==> config.mk <==
export PLATFORM = asap7
export DESIGN_NAME = mgmt_data_channel_arbiter
export DESIGN_NICKNAME = d
export VERILOG_FILES = /design/src/rtl/mgmt_dc_arb_pkg.sv /design/src/rtl/mgmt_dc_rr_arbiter.sv /design/src/rtl/mgmt_data_channel_arbiter.sv
export SDC_FILE = /design/constraint.sdc
export NUM_CORES = 1
export LEC_CHECK = 0
export BUFFER_PORTS_ARGS = -buffer_cell BUFx4_ASAP7_75t_R
export CAP_MARGIN = 20
export CORE_MARGIN = 0.75
export CORE_UTILIZATION = 35
export CORNER = WC
export CTS_CLUSTER_SIZE = 16
export DETAILED_ROUTE_END_ITERATION = 16
export GPL_ROUTABILITY_DRIVEN = 0
export PLACE_DENSITY = 0.68
export SLEW_MARGIN = 20
export SYNTH_ARGS = -nofsm -noshare
export SYNTH_HDL_FRONTEND = slang
export SYNTH_SLANG_ARGS = --single-unit
==> constraint.sdc <==
# times in ps, capacitances in fF
create_clock -name clk -period 970 [get_ports clk]
set_input_delay 48.5 -clock clk [delete_from_list [all_inputs] [get_ports clk]]
set_output_delay 48.5 -clock clk [all_outputs]
set_load 2 [all_outputs]
==> src/rtl/mgmt_dc_arb_pkg.sv <==
// Shared types and the round-robin pick helper for the management data-channel arbiter.
package mgmt_dc_arb_pkg;

   localparam int unsigned MaxReq      = 8;
   localparam int unsigned DefaultTagW = 3;

   typedef enum logic [1:0] {IDLE, SEND, WAIT_RSP, RETURN} arb_state_t;

   // One-hot grant: first set bit of req[n-1:0] at or above ptr, wrapping past n-1.
   function automatic logic [MaxReq-1:0] rr_pick(input logic [MaxReq-1:0] req,
                                                  input logic [2:0]        ptr,
                                                  input int unsigned       n);
      logic [MaxReq-1:0] grant;
      logic              found;
      int unsigned       idx;
      grant = '0;
      found = 1'b0;
      for (int unsigned i = 0; i < MaxReq; i++) begin
         idx = (32'(ptr) + i) % n;
         if (i < n && !found && req[idx[2:0]]) begin
            grant[idx[2:0]] = 1'b1;
            found           = 1'b1;
         end
      end
      return grant;
   endfunction

endpackage

==> src/rtl/mgmt_dc_rr_arbiter.sv <==
// Round-robin requester pick plus the rotating priority pointer.
module mgmt_dc_rr_arbiter
   import mgmt_dc_arb_pkg::*;
#(
   parameter int unsigned NUM_REQ = 4,
   parameter int unsigned PtrW    = $clog2(NUM_REQ)
) (
   input  logic               clk_i,
   input  logic               rst_i,
   input  logic [NUM_REQ-1:0] req_i,
   input  logic               adv_i,
   input  logic [PtrW-1:0]    owner_i,
   output logic [NUM_REQ-1:0] grant_o,
   output logic [PtrW-1:0]    grant_idx_o
);

   logic [PtrW-1:0]   ptr_q, ptr_d;
   logic [MaxReq-1:0] req_ext;
   logic [MaxReq-1:0] pick;

   always_comb begin
      req_ext              = '0;
      req_ext[NUM_REQ-1:0] = req_i;
      pick                 = rr_pick(req_ext, 3'(ptr_q), NUM_REQ);
      grant_o              = pick[NUM_REQ-1:0];
      grant_idx_o          = '0;
      for (int unsigned i = 0; i < MaxReq; i++) begin
         if (pick[i]) grant_idx_o = PtrW'(i);
      end
   end

   // Priority moves to the requester just after the one that was served.
   always_comb begin
      ptr_d = ptr_q;
      if (adv_i) begin
         ptr_d = (owner_i == PtrW'(NUM_REQ - 1)) ? '0 : owner_i + 1'b1;
      end
   end

   always_ff @(posedge clk_i or posedge rst_i) begin
      if (rst_i) ptr_q <= '0;
      else       ptr_q <= ptr_d;
   end

endmodule

==> src/rtl/mgmt_data_channel_arbiter.sv <==
// Shares the LTPI management data channel between NUM_REQ requesters, one transaction at a
// time, routing the tagged response (or a timeout / link-loss error) back to its owner.
module mgmt_data_channel_arbiter
   import mgmt_dc_arb_pkg::*;
#(
   parameter int unsigned NUM_REQ     = 4,
   parameter int unsigned PAYLOAD_W   = 32,
   parameter int unsigned TAG_W       = DefaultTagW,
   parameter int unsigned TIMEOUT_CYC = 4096
) (
   input  logic                         clk,
   input  logic                         reset,
   input  logic                         link_aligned,
   input  logic [NUM_REQ-1:0]           req_valid,
   input  logic [NUM_REQ*PAYLOAD_W-1:0] req_payload,
   output logic [NUM_REQ-1:0]           req_ready,
   output logic [NUM_REQ-1:0]           rsp_valid,
   output logic [PAYLOAD_W-1:0]         rsp_payload,
   output logic                         rsp_error,
   output logic                         ch_tx_valid,
   input  logic                         ch_tx_ready,
   output logic [PAYLOAD_W-1:0]         ch_tx_payload,
   output logic [TAG_W-1:0]             ch_tx_tag,
   input  logic                         ch_rx_valid,
   input  logic [TAG_W-1:0]             ch_rx_tag,
   input  logic [PAYLOAD_W-1:0]         ch_rx_payload,
   output logic                         busy
);

   localparam int unsigned PtrW = $clog2(NUM_REQ);
   localparam int unsigned CntW = $clog2(TIMEOUT_CYC);

   arb_state_t           state_q, state_d;
   logic [PtrW-1:0]      owner_q, owner_d;
   logic [PAYLOAD_W-1:0] tx_payload_q, tx_payload_d;
   logic                 ch_tx_valid_q, ch_tx_valid_d;
   logic [CntW-1:0]      cnt_q, cnt_d;
   logic [NUM_REQ-1:0]   rsp_valid_q, rsp_valid_d;
   logic [PAYLOAD_W-1:0] rsp_payload_q, rsp_payload_d;
   logic                 rsp_error_q, rsp_error_d;

   logic [NUM_REQ-1:0]   grant;
   logic [PtrW-1:0]      grant_idx;
   logic                 finish_err;

   mgmt_dc_rr_arbiter #(
      .NUM_REQ (NUM_REQ),
      .PtrW    (PtrW)
   ) u_rr_arbiter (
      .clk_i       (clk),
      .rst_i       (reset),
      .req_i       (req_valid),
      .adv_i       (state_q == RETURN),
      .owner_i     (owner_q),
      .grant_o     (grant),
      .grant_idx_o (grant_idx)
   );

   always_comb begin
      state_d       = state_q;
      owner_d       = owner_q;
      tx_payload_d  = tx_payload_q;
      ch_tx_valid_d = ch_tx_valid_q;
      cnt_d         = cnt_q;
      rsp_valid_d   = '0;
      rsp_payload_d = rsp_payload_q;
      rsp_error_d   = rsp_error_q;
      req_ready     = '0;
      finish_err    = 1'b0;

      unique case (state_q)
         IDLE: begin
            // reset gates the accept strobe so outputs read 0 while reset is held
            if (link_aligned && (|req_valid) && !reset) begin
               req_ready     = grant;
               owner_d       = grant_idx;
               tx_payload_d  = req_payload[grant_idx*PAYLOAD_W +: PAYLOAD_W];
               ch_tx_valid_d = 1'b1;
               state_d       = SEND;
            end
         end
         SEND: begin
            if (!link_aligned) begin
               finish_err = 1'b1;
            end else if (ch_tx_ready) begin
               ch_tx_valid_d = 1'b0;
               cnt_d         = '0;
               state_d       = WAIT_RSP;
            end
         end
         WAIT_RSP: begin
            cnt_d = cnt_q + 1'b1;
            if (!link_aligned) begin
               finish_err = 1'b1;
            end else if (ch_rx_valid && ch_rx_tag == TAG_W'(owner_q)) begin
               rsp_payload_d        = ch_rx_payload;
               rsp_error_d          = 1'b0;
               rsp_valid_d[owner_q] = 1'b1;
               state_d              = RETURN;
            end else if (cnt_d == CntW'(TIMEOUT_CYC - 1)) begin
               finish_err = 1'b1;
            end
         end
         RETURN: state_d = IDLE;
         default: state_d = IDLE;
      endcase

      if (finish_err) begin
         ch_tx_valid_d        = 1'b0;
         rsp_payload_d        = '0;
         rsp_error_d          = 1'b1;
         rsp_valid_d[owner_q] = 1'b1;
         state_d              = RETURN;
      end
   end

   always_ff @(posedge clk or posedge reset) begin
      if (reset) begin
         state_q       <= IDLE;
         owner_q       <= '0;
         tx_payload_q  <= '0;
         ch_tx_valid_q <= 1'b0;
         cnt_q         <= '0;
         rsp_valid_q   <= '0;
         rsp_payload_q <= '0;
         rsp_error_q   <= 1'b0;
      end else begin
         state_q       <= state_d;
         owner_q       <= owner_d;
         tx_payload_q  <= tx_payload_d;
         ch_tx_valid_q <= ch_tx_valid_d;
         cnt_q         <= cnt_d;
         rsp_valid_q   <= rsp_valid_d;
         rsp_payload_q <= rsp_payload_d;
         rsp_error_q   <= rsp_error_d;
      end
   end

   assign ch_tx_valid   = ch_tx_valid_q;
   assign ch_tx_payload = tx_payload_q;
   assign ch_tx_tag     = TAG_W'(owner_q);
   assign rsp_valid     = rsp_valid_q;
   assign rsp_payload   = rsp_payload_q;
   assign rsp_error     = rsp_error_q;
   assign busy          = (state_q != IDLE);

endmodule

# --- Yosys cells after proc, flatten, opt, wreduce, memory -nomap -nowiden ---
# Index checks and enable logic that the tools add are counted.
classes:
  addsub: 5
  n_lt_le_gt_ge: 10
  eq_ne: 13
  n_shift: 1
  muxes: 67
  n_bitwise: 4
  n_reduce_logical: 28
ops:
  columns: ["operator", "n"]
  rows:
  - ["two-way mux 32 bit", 4]
  - ["variable part select 128 x 8 -> 32 bit", 1]
  - ["two-way mux 4 bit", 7]
  - ["two-way mux 2 bit", 13]
  - ["two-way mux 1 bit", 25]
  - ["two-way mux 12 bit", 2]
  - ["two-way mux 8 bit", 3]
  - ["OR 8 x 4 -> 8 bit", 3]
  - ["case mux 12 bit (2 select lines)", 1]
  - ["less-than comparator 2 x 4 -> 1 bit (second input constant)", 4]
  - ["inequality test 3 bit (second input constant)", 5]
  - ["adder 12 x 1 -> 12 bit (second input constant)", 1]
  - ["== test 12 bit (second input constant)", 1]
  - ["logical AND 1 bit", 11]
  - ["demux 1 bit (select 2 bit)", 5]
  - ["greater-or-equal comparator 2 x 1 -> 1 bit (second input constant)", 5]
  - ["nonzero test 2 bit", 5]
  - ["binary-select mux 1 bit (select 2 bit)", 4]
  - ["case mux 2 bit (4 select lines)", 1]
  - ["== test 2 bit (second input constant)", 3]
  - ["AND reduction 3 bit", 2]
  - ["AND reduction 5 bit", 1]
  - ["adder 2 x 1 -> 2 bit (second input constant)", 2]
  - ["adder 2 bit (second input constant)", 2]
  - ["12 further kinds", 17]
totals:
  reg_bits: 88
  in_bits: 172
  wordCells: 137

# --- Depth between registers and ports, before layout ---
# Gate-level depths: netlist of the first run.
logic_depth:
  ltp_word: 20
  mapped_depth: 7
  ltp_nobuf: 5

# --- By module ---
# From an unflattened synthesis of the first run, not the netlist that was laid out.
unflattened:
  hier_cells: 708
  hier_area_um2: 88.384
modules_own_cells:
  columns: ["mod", "instances", "cells_each", "area_each_um2"]
  rows:
  - ["mgmt_data_channel_arbiter", 1, 665, 83.558]
  - ["mgmt_dc_rr_arbiter", 1, 43, 4.826]

# --- Worst setup path before layout of the first run ---
# Ideal clock, no wire load.
synth_path:
  path_type: "input to register"
  from: "input port reset"
  to: "register tx_payload_q[16] (netlist: ch_tx_payload[16])"
  t_arrival_ps: 807.1
  t_required_ps: 935.2
  path_slack_ps: 128.0
  cell_stages: 6
  n_path_buf: 1
  cell_sequence: "INVx1 -> AND3x2 -> AND3x1 -> AND2x2 -> BUFx3 -> AO222x2"
synth_between:
  elab_chain_len: 3
synth_lines:
  columns: ["element", "line_no", "text"]
  rows:
  - ["start, declared", "mgmt_data_channel_arbiter.sv:12", "input logic reset,"]
  - ["logical NOT 1 bit (no line)", null, null]
  - ["logical AND 1 bit", "mgmt_data_channel_arbiter.sv:74", "if (link_aligned && (|req_valid) && !reset) begin"]
  - ["AND reduction 2 bit (no line)", null, null]
  - ["end signal, assigned", "mgmt_data_channel_arbiter.sv:130", "tx_payload_q <= tx_payload_d;"]
  - ["end, declared", "mgmt_data_channel_arbiter.sv:35", "logic [PAYLOAD_W-1:0] tx_payload_q, tx_payload_d;"]
# Every way passes these cells.
# A chain may end at the register's enable or synchronous reset.

# --- Worst setup path after layout of the first run ---
layout_path:
  from: "register u_rr_arbiter.ptr_q[1]"
  to: "register tx_payload_q[20] (netlist: ch_tx_payload[20])"
layout_between:
  elab_chain_len: 20
  elab_cells_between_ends: 55
  classes_between: "3 x add/sub; 8 x order compare; 1 x shift; 30 x mux; 3 x bitwise; 10 x reduce/logical"
layout_lines:
  columns: ["element", "line_no", "text"]
  rows:
  - ["start, declared", "mgmt_dc_rr_arbiter.sv:17", "logic [PtrW-1:0] ptr_q, ptr_d;"]
  - ["start signal, assigned", "mgmt_dc_rr_arbiter.sv:42", "else ptr_q <= ptr_d;"]
  - ["branches (longest 11 deep; another with less-than comparator 2 x 4 -> 1 bit)", null, null]
  - ["two-way mux 8 bit *", "mgmt_dc_arb_pkg.sv:20", "if (i < n && !found && req[idx[2:0]]) begin"]
  - ["two-way mux 1 bit", "mgmt_dc_rr_arbiter.sv:28", "if (pick[i]) grant_idx_o = PtrW'(i);"]
  - ["two-way mux 2 bit (5 in series)", "mgmt_dc_rr_arbiter.sv:28", null]
  - ["two-way mux 2 bit *", "mgmt_dc_rr_arbiter.sv:28", null]
  - ["variable part select 128 x 8 -> 32 bit *", "mgmt_data_channel_arbiter.sv:77", "tx_payload_d = req_payload[grant_idx*PAYLOAD_W +: PAYLOAD_W];"]
# Mark *: on every way between the ends. The select of a mux whose other input is x is not followed.

==> impl_metrics.ini, run 1 <==
[outcome]
status = finished clean

[grt]
track_usage_pct = 9.535
grt_pass1_vias = 6402
grt_max_degree = 58
grt_overflow_total = 0
grt_pass1_wl_um = 3217

[power_and_ir_drop]
worst_ir_drop_vdd_mv = 1.016
p_leak_uw = 1.252
power_density_nw_per_um2 = 3524

[finish]
area_growth_pct = 44.28
diodes = 0
seq_area_um2 = 33.36
nets = 1014
layout-drive-gt1-share_pct = 55.61
post-route-util_pct = 51.87
multiInputGateArea_um2 = 34.07
nFillCells = 1012

[logic_synthesis]
ys_seq_area_share_pct = 44.47
ys_ff_latch = 88
synth.avg_cell_area_um2 = 0.1494
ys_async_sr_fraction_pct = 100.0
synth-main-ff-cell = DFFASRHQNx1
synth_area_um2 = 75.01
ys_types = 36
synth_cells = 502
yosys_warnings = 1

[floorplanning]
ios = 250
start_util_pct = 35.95
die_y_um = 16.14
die_area_um2 = 260.5
core.rowCount = 53
dieWidth_um = 16.14
coreArea_um2 = 208.6

[critical_path]
crit_slowest_cell = OA211x2
path_cells = OA211x2 > OAI21x1 > BUFx2 > AO21x1 > AO222x2
cp_max_fo = 42
setup.worst_path.class = flip-flop to flip-flop
critPathArrivalTime_ps = 682
required_ps = 1036
r2r-start = u_rr_arbiter.ptr_q[1]$_DFFE_PP0P_
critPathMaxStageDelay_ps = 156
critPathLaunch = u_rr_arbiter.ptr_q[1]$_DFFE_PP0P_
cp-start-kind = flip-flop
endpoint_kind = flip-flop

[routing]
drc = 0
antenna_left = 0
firstDrtPassIters = 5
routed_via_density = 6.897
wl_um = 2066
drt_iter0_drc = 161
detail_route.wl_per_cell_um = 2.168
vias = 6573

[clocking]
tritoncts = done
post-cts-setup-buffers = 0
cts_max_path_buffers = 2
cts.clk_slew.worst_paths_ps = 41
insertion_delay_ps = 95
cts_root_buf = BUFx4
cts_num_sinks = 88
htree_levels = 3
cts_resized = 0
cts_made_buffers = 9

[placement]
place_hpwl_um = 1551
portBuffers = 248

[sta]
hold_violations = 0
slew_viol_final = 0
tns_ps = 0
slew_headroom_pct = 24.31
tightest_slew_ps = 242.2
final.setup_skew_ps = 6.654
rsz0062_at_grt = false
finalCriticalPeriod_ps = 615.7
fmax_ghz = 1.624
setup_viol = 0
fin_crit_sh_pct = 63.47

[min_path]
hold_path_class = input port to flip-flop
min_from = ch_tx_ready

[run]
cap_violations = 0
==> repair_timing <==
item / 4_1_cts / 5_1_grt
hold endpoints to repair: 63 / 0
hold buffers: 33 / 0
setup endpoints to repair: 0 / 0
==> critical path, delay by kind of cell (launching register included) <==
| kind | cells | cell delay [ps] |
|---|---|---|
| flip-flops | 1 | 148 |
| buffers and inverters | 1 | 120 |
| AO/OA/AOI/OAI | 4 | 293 |
==> report_power, final <==
group	switching [uW]	internal [uW]	leakage (uW)
clock	29.8	24.1	0.0331
combinational	94.4	117	1.04
sequential	15.5	98.8	0.180
total	140	240	1.25
==> per-layer routing <==
| metal | wire length [um] | vias up | global-route usage [%] | part of all wire [%] |
|---|---|---|---|---|
| M1 | - | 2425 | - | - |
| M2 | 756 | 3500 | 20.45 | 37 |
| M3 | 939 | 535 | 18.37 | 45 |
| M4 | 278 | 113 | 4.907 | 13 |
| M5 | 91 | 0 | 3.210 | 4.4 |
| M6 | 0 | 0 | 0 | 0 |
| M7 | 0 | - | 0 | 0 |
==> area by class of cell <==
cell class                      count  share of cell area [%]
Clock inverter                      4                  0.3907
Tap cell                          106                   2.856
Sequential cell                    88                   30.82
Inverter                           84                   3.435
Clock buffer                       12                   1.361
Multi-Input combinational cell    283                   31.48
Tie cell                           89                   3.597
Timing Repair Buffer              287                   26.05
==> cells by family (layout without fill, tap and decap cells) <==
group / after synthesis / in the layout / synth area share [%]
flip-flops: 88 / 88 / 44.47
other: 2 / 89 / 0.1166
buffers and inverters: 129 / 387 / 9.990
AO/OA/AOI/OAI: 218 / 218 / 36.72
AND/OR/NAND/NOR: 58 / 58 / 7.211
XOR/XNOR: 7 / 7 / 1.497
==> metrics by stage <==
step | hold WS (ps) | worst slack, ps | cells | area [um^2] | power (uW)
final | 7.094 | 354.3 | 953 | 108.2 | 381.4
after global routing | 3.732 | 335.3 | 953 | 108.2 | 396.5
after CTS | 3.744 | 373.9 | 953 | 108.2 | 382.7
after detailed placement | 95.57 | 379.3 | 904 | 103.9 | 327.6
after global placement | 95.15 | 389.6 | 904 | 103.9 | 325.4
after floorplan | 57.05 | 128.0 | 589 | 78.82 | 267.5
==> flip-flops by register name (all words and copies together) (netlist names) <==
name / cells
ch_tx_payload: 32
rsp_payload: 32
cnt_q: 12
rsp_valid: 4
owner_q: 2
state_q: 2
u_rr_arbiter.ptr_q: 2
ch_tx_valid: 1
rsp_error: 1
==> synth_stat cells, types with 3 or more instances <==
| library cell | n | area (um^2) |
|---|---|---|
| AND2x2 | 10 | 0.8748 |
| AND3x1 | 14 | 1.225 |
| AO21x1 | 59 | 5.161 |
| AO222x2 | 32 | 5.599 |
| AO22x1 | 4 | 0.5249 |
| AO22x2 | 30 | 4.374 |
| AOI21x1 | 3 | 0.3499 |
| BUFx2 | 30 | 2.187 |
| BUFx3 | 9 | 0.7873 |
| BUFx6f | 5 | 0.7290 |
| DFFASRHQNx1 | 88 | 33.36 |
| INVx1 | 84 | 3.674 |
| NAND2x1 | 8 | 0.6998 |
| NOR2x1 | 3 | 0.2624 |
| OA211x2 | 44 | 5.132 |
| OA21x2 | 6 | 0.6124 |
| OA22x2 | 25 | 3.645 |
| OAI21x1 | 9 | 1.050 |
| OR2x2 | 8 | 0.6998 |
| OR3x1 | 8 | 0.6998 |
| OR4x1 | 3 | 0.3062 |
| XOR2x2 | 6 | 0.9623 |
==> path summary, 6_finish.rpt <==
path	to	slack [ps]	cells past startpoint
max	ch_tx_payload[20]$_DFFE_PP0P_	354	5
min	state_q[0]$_DFFE_PP0P_	7	4
max reg2reg	ch_tx_payload[20]$_DFFE_PP0P_	354	5
min reg2reg	rsp_error$_DFFE_PP0P_	100	2
max in group asynchronous	ch_tx_payload[20]$_DFFE_PP0P_	788	4
min in group asynchronous	rsp_payload[27]$_DFFE_PP0P_	9	3
==> cells in the final DEF (no fill, tap or decap), drive strengths merged, types with 9 or more instances in the layout <==
| master | synthesis | final |
|---|---|---|
| DFFASRHQN | 88 | 88 |
| TIEHI | 1 | 88 |
| OAI21 | 9 | 9 |
| AO22 | 34 | 34 |
| OA22 | 25 | 25 |
| AND3 | 15 | 15 |
| INV | 84 | 88 |
| AO21 | 59 | 59 |
| OA211 | 44 | 44 |
| AO222 | 32 | 32 |
| AND2 | 10 | 10 |
| BUF | 45 | 299 |
Note: power is estimated with default switching activity, not from simulation.
==> inputs of run 2 (changes only) <==
- clock period: 970 -> 580 ps (I/O delays scaled with it)
==> run 2 against run 1 <==
Effect of this change:
- die area stayed put
- core utilization is 2.2 points higher
- design area increased by 4.3%
- global-route usage is 0.49 points higher
- critical path type is now flip-flop to output port
- highest routed layer unchanged
==> impl_metrics.ini, run 2 (synthesized netlist as in run 1, its figures left out) <==
[outcome]
status = finished clean

[routing]
routed_via_density = 6.864
detail_route.wl_per_cell_um = 2.152
drc = 0
drt_iter0_drc = 162
wl_um = 2161
firstDrtPassIters = 4
antenna_left = 0
vias = 6891

[clocking]
cts_made_buffers = 9
htree_levels = 3
cts.clk_slew.worst_paths_ps = 46
insertion_delay_ps = 97
post-cts-setup-buffers = 0
cts_max_path_buffers = 2
cts_root_buf = BUFx4
cts_num_sinks = 88
tritoncts = done

[critical_path]
r2r-end = rsp_payload[12]$_DFFE_PP0P_
critPathMaxStageDelay_ps = 163
endpoint_kind = output port
path_cells = NAND3x2 > BUFx5 > NOR2x1 > BUFx4
cp_max_fo = 25
regToRegSetupSlack_ps = 73
setup.worst_path.class = flip-flop to output port
critPathArrivalTime_ps = 521
r2r-start = owner_q[1]$_DFFE_PP0P_
cp-start-kind = flip-flop
r2r_cells = 6
critPathTopFamily = flip-flops
required_ps = 551
crit_slowest_cell = DFFASRHQNx1
path_buf_inv = 2

[power_and_ir_drop]
swShare_pct = 37.09
power_density_nw_per_um2 = 5744
p_leak_uw = 1.317
worst_ir_drop_vdd_mv = 1.778
clockPowerShare_pct = 14.0
p_int_uw = 406.7
seqPwrFrac_pct = 28.6
p_switching_uw = 240.6
p_comb_share_pct = 57.3

[sta]
tightest_slew_ps = 203.1
setup_viol = 0
slew_headroom_pct = 36.52
slew_viol_final = 0
fin_crit_sh_pct = 94.80
final.setup_skew_ps = 6.980
fmax_ghz = 1.819
tns_ps = 0
finalCriticalPeriod_ps = 549.8
hold_violations = 0
finalWorstSetupSlack_ps = 30.18
rsz0062_at_grt = false

[min_path]
hold_path_class = input port to flip-flop
hold_end = ch_tx_payload[30]$_DFFE_PP0P_
worstHoldPathCells = 3
min_from = req_payload[94]

[floorplanning]
coreArea_um2 = 208.6
ios = 250
die_area_um2 = 260.5
dieWidth_um = 16.14
start_util_pct = 35.95
core.rowCount = 53
die_y_um = 16.14

[finish]
final_cell_mix = BUFx4, DFFASRHQNx1, TIEHIx1
diodes = 0
nets = 1065
layout-drive-gt1-share_pct = 58.13
final_common_cell = BUFx4
area_growth_pct = 50.52

[grt]
grt_overflow_total = 0
track_usage_pct = 10.03
grt_pass1_vias = 6625
grt_max_degree = 82
grt_pass1_wl_um = 3385

[run]
cap_violations = 0

[placement]
place_hpwl_um = 1581
portBuffers = 248
pre_cts_ws_ps = 80.64
==> run 2: worst reg2reg max path: stages, from the launching register on <==
cell and delay, ps:
DFFASRHQNx1 122, XOR2x2 62, AND4x1 63, OA31x2 58
AO22x1 40, BUFx3 69, AO22x2 66
==> run 2: power by group through the flow <==
stage	clock network (uW)	logic (uW)	registers [uW]
2_1_floorplan	0	263	184
3_3_place_gp	0	361	189
3_5_place_dp	0	365	189
4_1_cts	92.6	372	186
5_1_grt	97.1	389	188
6_report	91.1	372	186
==> run 2: timing repair <==
action	CTS	global route
endpoints found under the hold margin	41	3
resized for setup	0	1
endpoints found under the setup margin	0	1
hold buffers	69	3
==> run 2: cell type report <==
cell class | instances | area (um^2)
well taps | 106 | 3.091
inverters | 84 | 3.718
tie cells | 89 | 3.893
fillers | 974 | 95.73
clock inverters | 5 | 0.9623
repair buffers | 338 | 32.51
multi-input cells | 283 | 34.07
clock buffers | 11 | 1.298
flip-flops and latches | 88 | 33.36
==> run 2: how the worst max path moves through the flow <==
stage                                      start                            end  slack, ps  depth (start not counted)
2_1_floorplan                              reset  ch_tx_payload[16]$_DFFE_PP0P_         16                          6
3_3_place_gp              owner_q[1]$_DFFE_PP0P_    rsp_payload[30]$_DFFE_PP0P_         89                          6
3_5_place_dp              owner_q[1]$_DFFE_PP0P_    rsp_payload[13]$_DFFE_PP0P_         81                          6
4_1_cts        u_rr_arbiter.ptr_q[1]$_DFFE_PP0P_                   req_ready[1]         15                          7
5_1_grt                   state_q[0]$_DFFE_PP0P_                   req_ready[3]         10                          4
6_report                  state_q[0]$_DFFE_PP0P_                   req_ready[1]         30                          4
==> run 2: metal layers <==
metal	part of all wire [%]	GRT usage [%]	routed length, um	up-vias
M1	-	-	-	2527
M2	35	21.34	764	3668
M3	47	19.39	1006	584
M4	14	5.720	306	112
M5	3.9	2.881	84	0
M6	0	0	0	0
M7	0	0	0	-
==> run 2: stage by stage <==
stage               hold slack, ps  total power (uW)  util, %  cells  instance area (um^2)
finish                       6.401             648.6    54.12   1004                 112.9
CTS                          2.972             650.3    53.70    999                 112.0
global placement             52.63             549.8    50.20    914                 104.7
detailed placement           52.70             554.0    50.20    914                 104.7
floorplan                    37.55             446.7        -    589                 78.83
global route                0.1940             674.7    54.12   1004                 112.9
==> inputs of run 3 (changes only) <==
- CORE_ASPECT_RATIO: default -> 1.75
- CORE_MARGIN: 0.75 -> default
==> run 3 against run 2 <==
Effect of this change:
- non-clock buffer count rose by 26
- via count fell by 0.74%
- clock power fell by 3.0%
- total power rose by 1.3%
- worst hold slack improved by 1.5 ps
- largest power group unchanged
==> impl_metrics.ini, run 3 (synthesized netlist as in run 1, its figures left out) <==
[placement]
placed_cells = 947
place_hpwl_um = 1693
portBuffers = 248

[routing]
firstDrtPassIters = 3
drc = 0
m4_wirelength_um = 244
wl_um = 2249
m2_length_um = 659
top_layer = M5
vias = 6840
detail_route.wl_per_cell_um = 2.110
drt_iter0_drc = 135
antenna_left = 0
routed_via_density = 6.417
dr_wl_m3_um = 1172

[sta]
tns_ps = 0
tightest_slew_ps = 190.9
slew_viol_final = 0
fmax_ghz = 1.803
whs_ps = 7.881
hold_violations = 0
fin_crit_sh_pct = 95.63
finalCriticalPeriod_ps = 554.7
rsz0062_at_grt = false
setup_viol = 0
final.setup_skew_ps = 7.660
slew_headroom_pct = 40.33

[finish]
nets = 1091
nFillCells = 1084
final_common_cell = BUFx4
diodes = 0
area_growth_pct = 53.39
seq_area_um2 = 33.36
layout-drive-gt1-share_pct = 59.31
final_cell_mix = BUFx4, BUFx2, DFFASRHQNx1, TIEHIx1, INVx1
stdcell_count = 1066
multiInputGateArea_um2 = 34.07

[clocking]
post-cts-setup-buffers = 0
cts_made_buffers = 9
cts_resized = 0
htree_levels = 3
insertion_delay_ps = 99
cts_num_sinks = 88
tritoncts = done
cts.clk_slew.worst_paths_ps = 39
cts_root_buf = BUFx4
ctsHoldBuffers = 68
cts_max_path_buffers = 2

[critical_path]
required_ps = 551
cp-start-kind = flip-flop
cp_max_fo = 27
regToRegSetupSlack_ps = 39
critPathArrivalTime_ps = 526
endpoint_kind = output port
setup.worst_path.class = flip-flop to output port
r2r-end = ch_tx_payload[5]$_DFFE_PP0P_
r2r-start = u_rr_arbiter.ptr_q[1]$_DFFE_PP0P_
r2r_cells = 6

[min_path]
worstHoldPathCells = 3
min_from = req_payload[89]
hold_end = ch_tx_payload[25]$_DFFE_PP0P_
hold_path_class = input port to flip-flop

[floorplanning]
core.rowCount = 71
dieWidth_um = 13.07
ios = 250
coreArea_um2 = 211.2
die_y_um = 21.37
die_area_um2 = 279.2
start_util_pct = 35.52

[run]
cap_violations = 0

[grt]
grt_overflow_total = 0
grt_max_degree = 57
grt_pass1_wl_um = 3432
track_usage_pct = 9.875
grt_pass1_vias = 6701

[outcome]
status = finished clean

[power_and_ir_drop]
p_leak_uw = 1.335
power_density_nw_per_um2 = 5709
worst_ir_drop_vdd_mv = 2.385
[run 3: area by class of cell]
type | instances | area share (%)
clock buffers | 13 | 1.280
clock inverters | 3 | 0.2408
inverters | 84 | 3.231
multi-input cells | 283 | 29.61
flip-flops and latches | 88 | 28.99
well taps | 142 | 3.599
tie cells | 89 | 3.383
repair buffers | 364 | 29.66
[run 3: worst max-delay path, stage by stage, from the launching register on]
cell         delay (ps)
DFFASRHQNx1         163
NAND3x2              90
BUFx3                82
NOR2x1               35
BUFx4                49
[run 3: per-layer routing]
metal | vias up | global-route usage (%)
M7 | - | 0
M6 | 0 | 0
M5 | 0 | 5.386
M4 | 146 | 5.203
M3 | 444 | 20.63
M2 | 3671 | 17.13
M1 | 2579 | -
[run 3: where the power goes]
| group | switching, uW | internal, uW | total (uW) |
|---|---|---|---|
| clock network | 50.3 | 38.0 | 88.4 |
| logic | 166 | 213 | 380 |
| registers | 22.8 | 165 | 188 |
[run 3: through the flow]
step                worst slack [ps]  cell area (um^2)  utilization (%)  power (uW)
floorplan                      15.59             78.83                -       446.7
global placement               77.76             105.6            50.01       550.5
detailed placement             73.80             105.6            50.01       552.0
CTS                            20.26             112.3            53.18       645.0
global route                   1.948             115.1            54.49       682.1
finish                         25.32             115.1            54.49       656.9
[run 3: worst max path at each step]
stage,start,to,slack (ps),depth (start not counted)
2_1_floorplan,reset,ch_tx_payload[16]$_DFFE_PP0P_,16,6
3_3_place_gp,owner_q[1]$_DFFE_PP0P_,rsp_payload[25]$_DFFE_PP0P_,78,6
3_5_place_dp,owner_q[1]$_DFFE_PP0P_,rsp_payload[31]$_DFFE_PP0P_,74,6
4_1_cts,state_q[0]$_DFFE_PP0P_,req_ready[1],20,4
5_1_grt,state_q[0]$_DFFE_PP0P_,req_ready[1],2,4
6_report,state_q[0]$_DFFE_PP0P_,req_ready[1],25,4
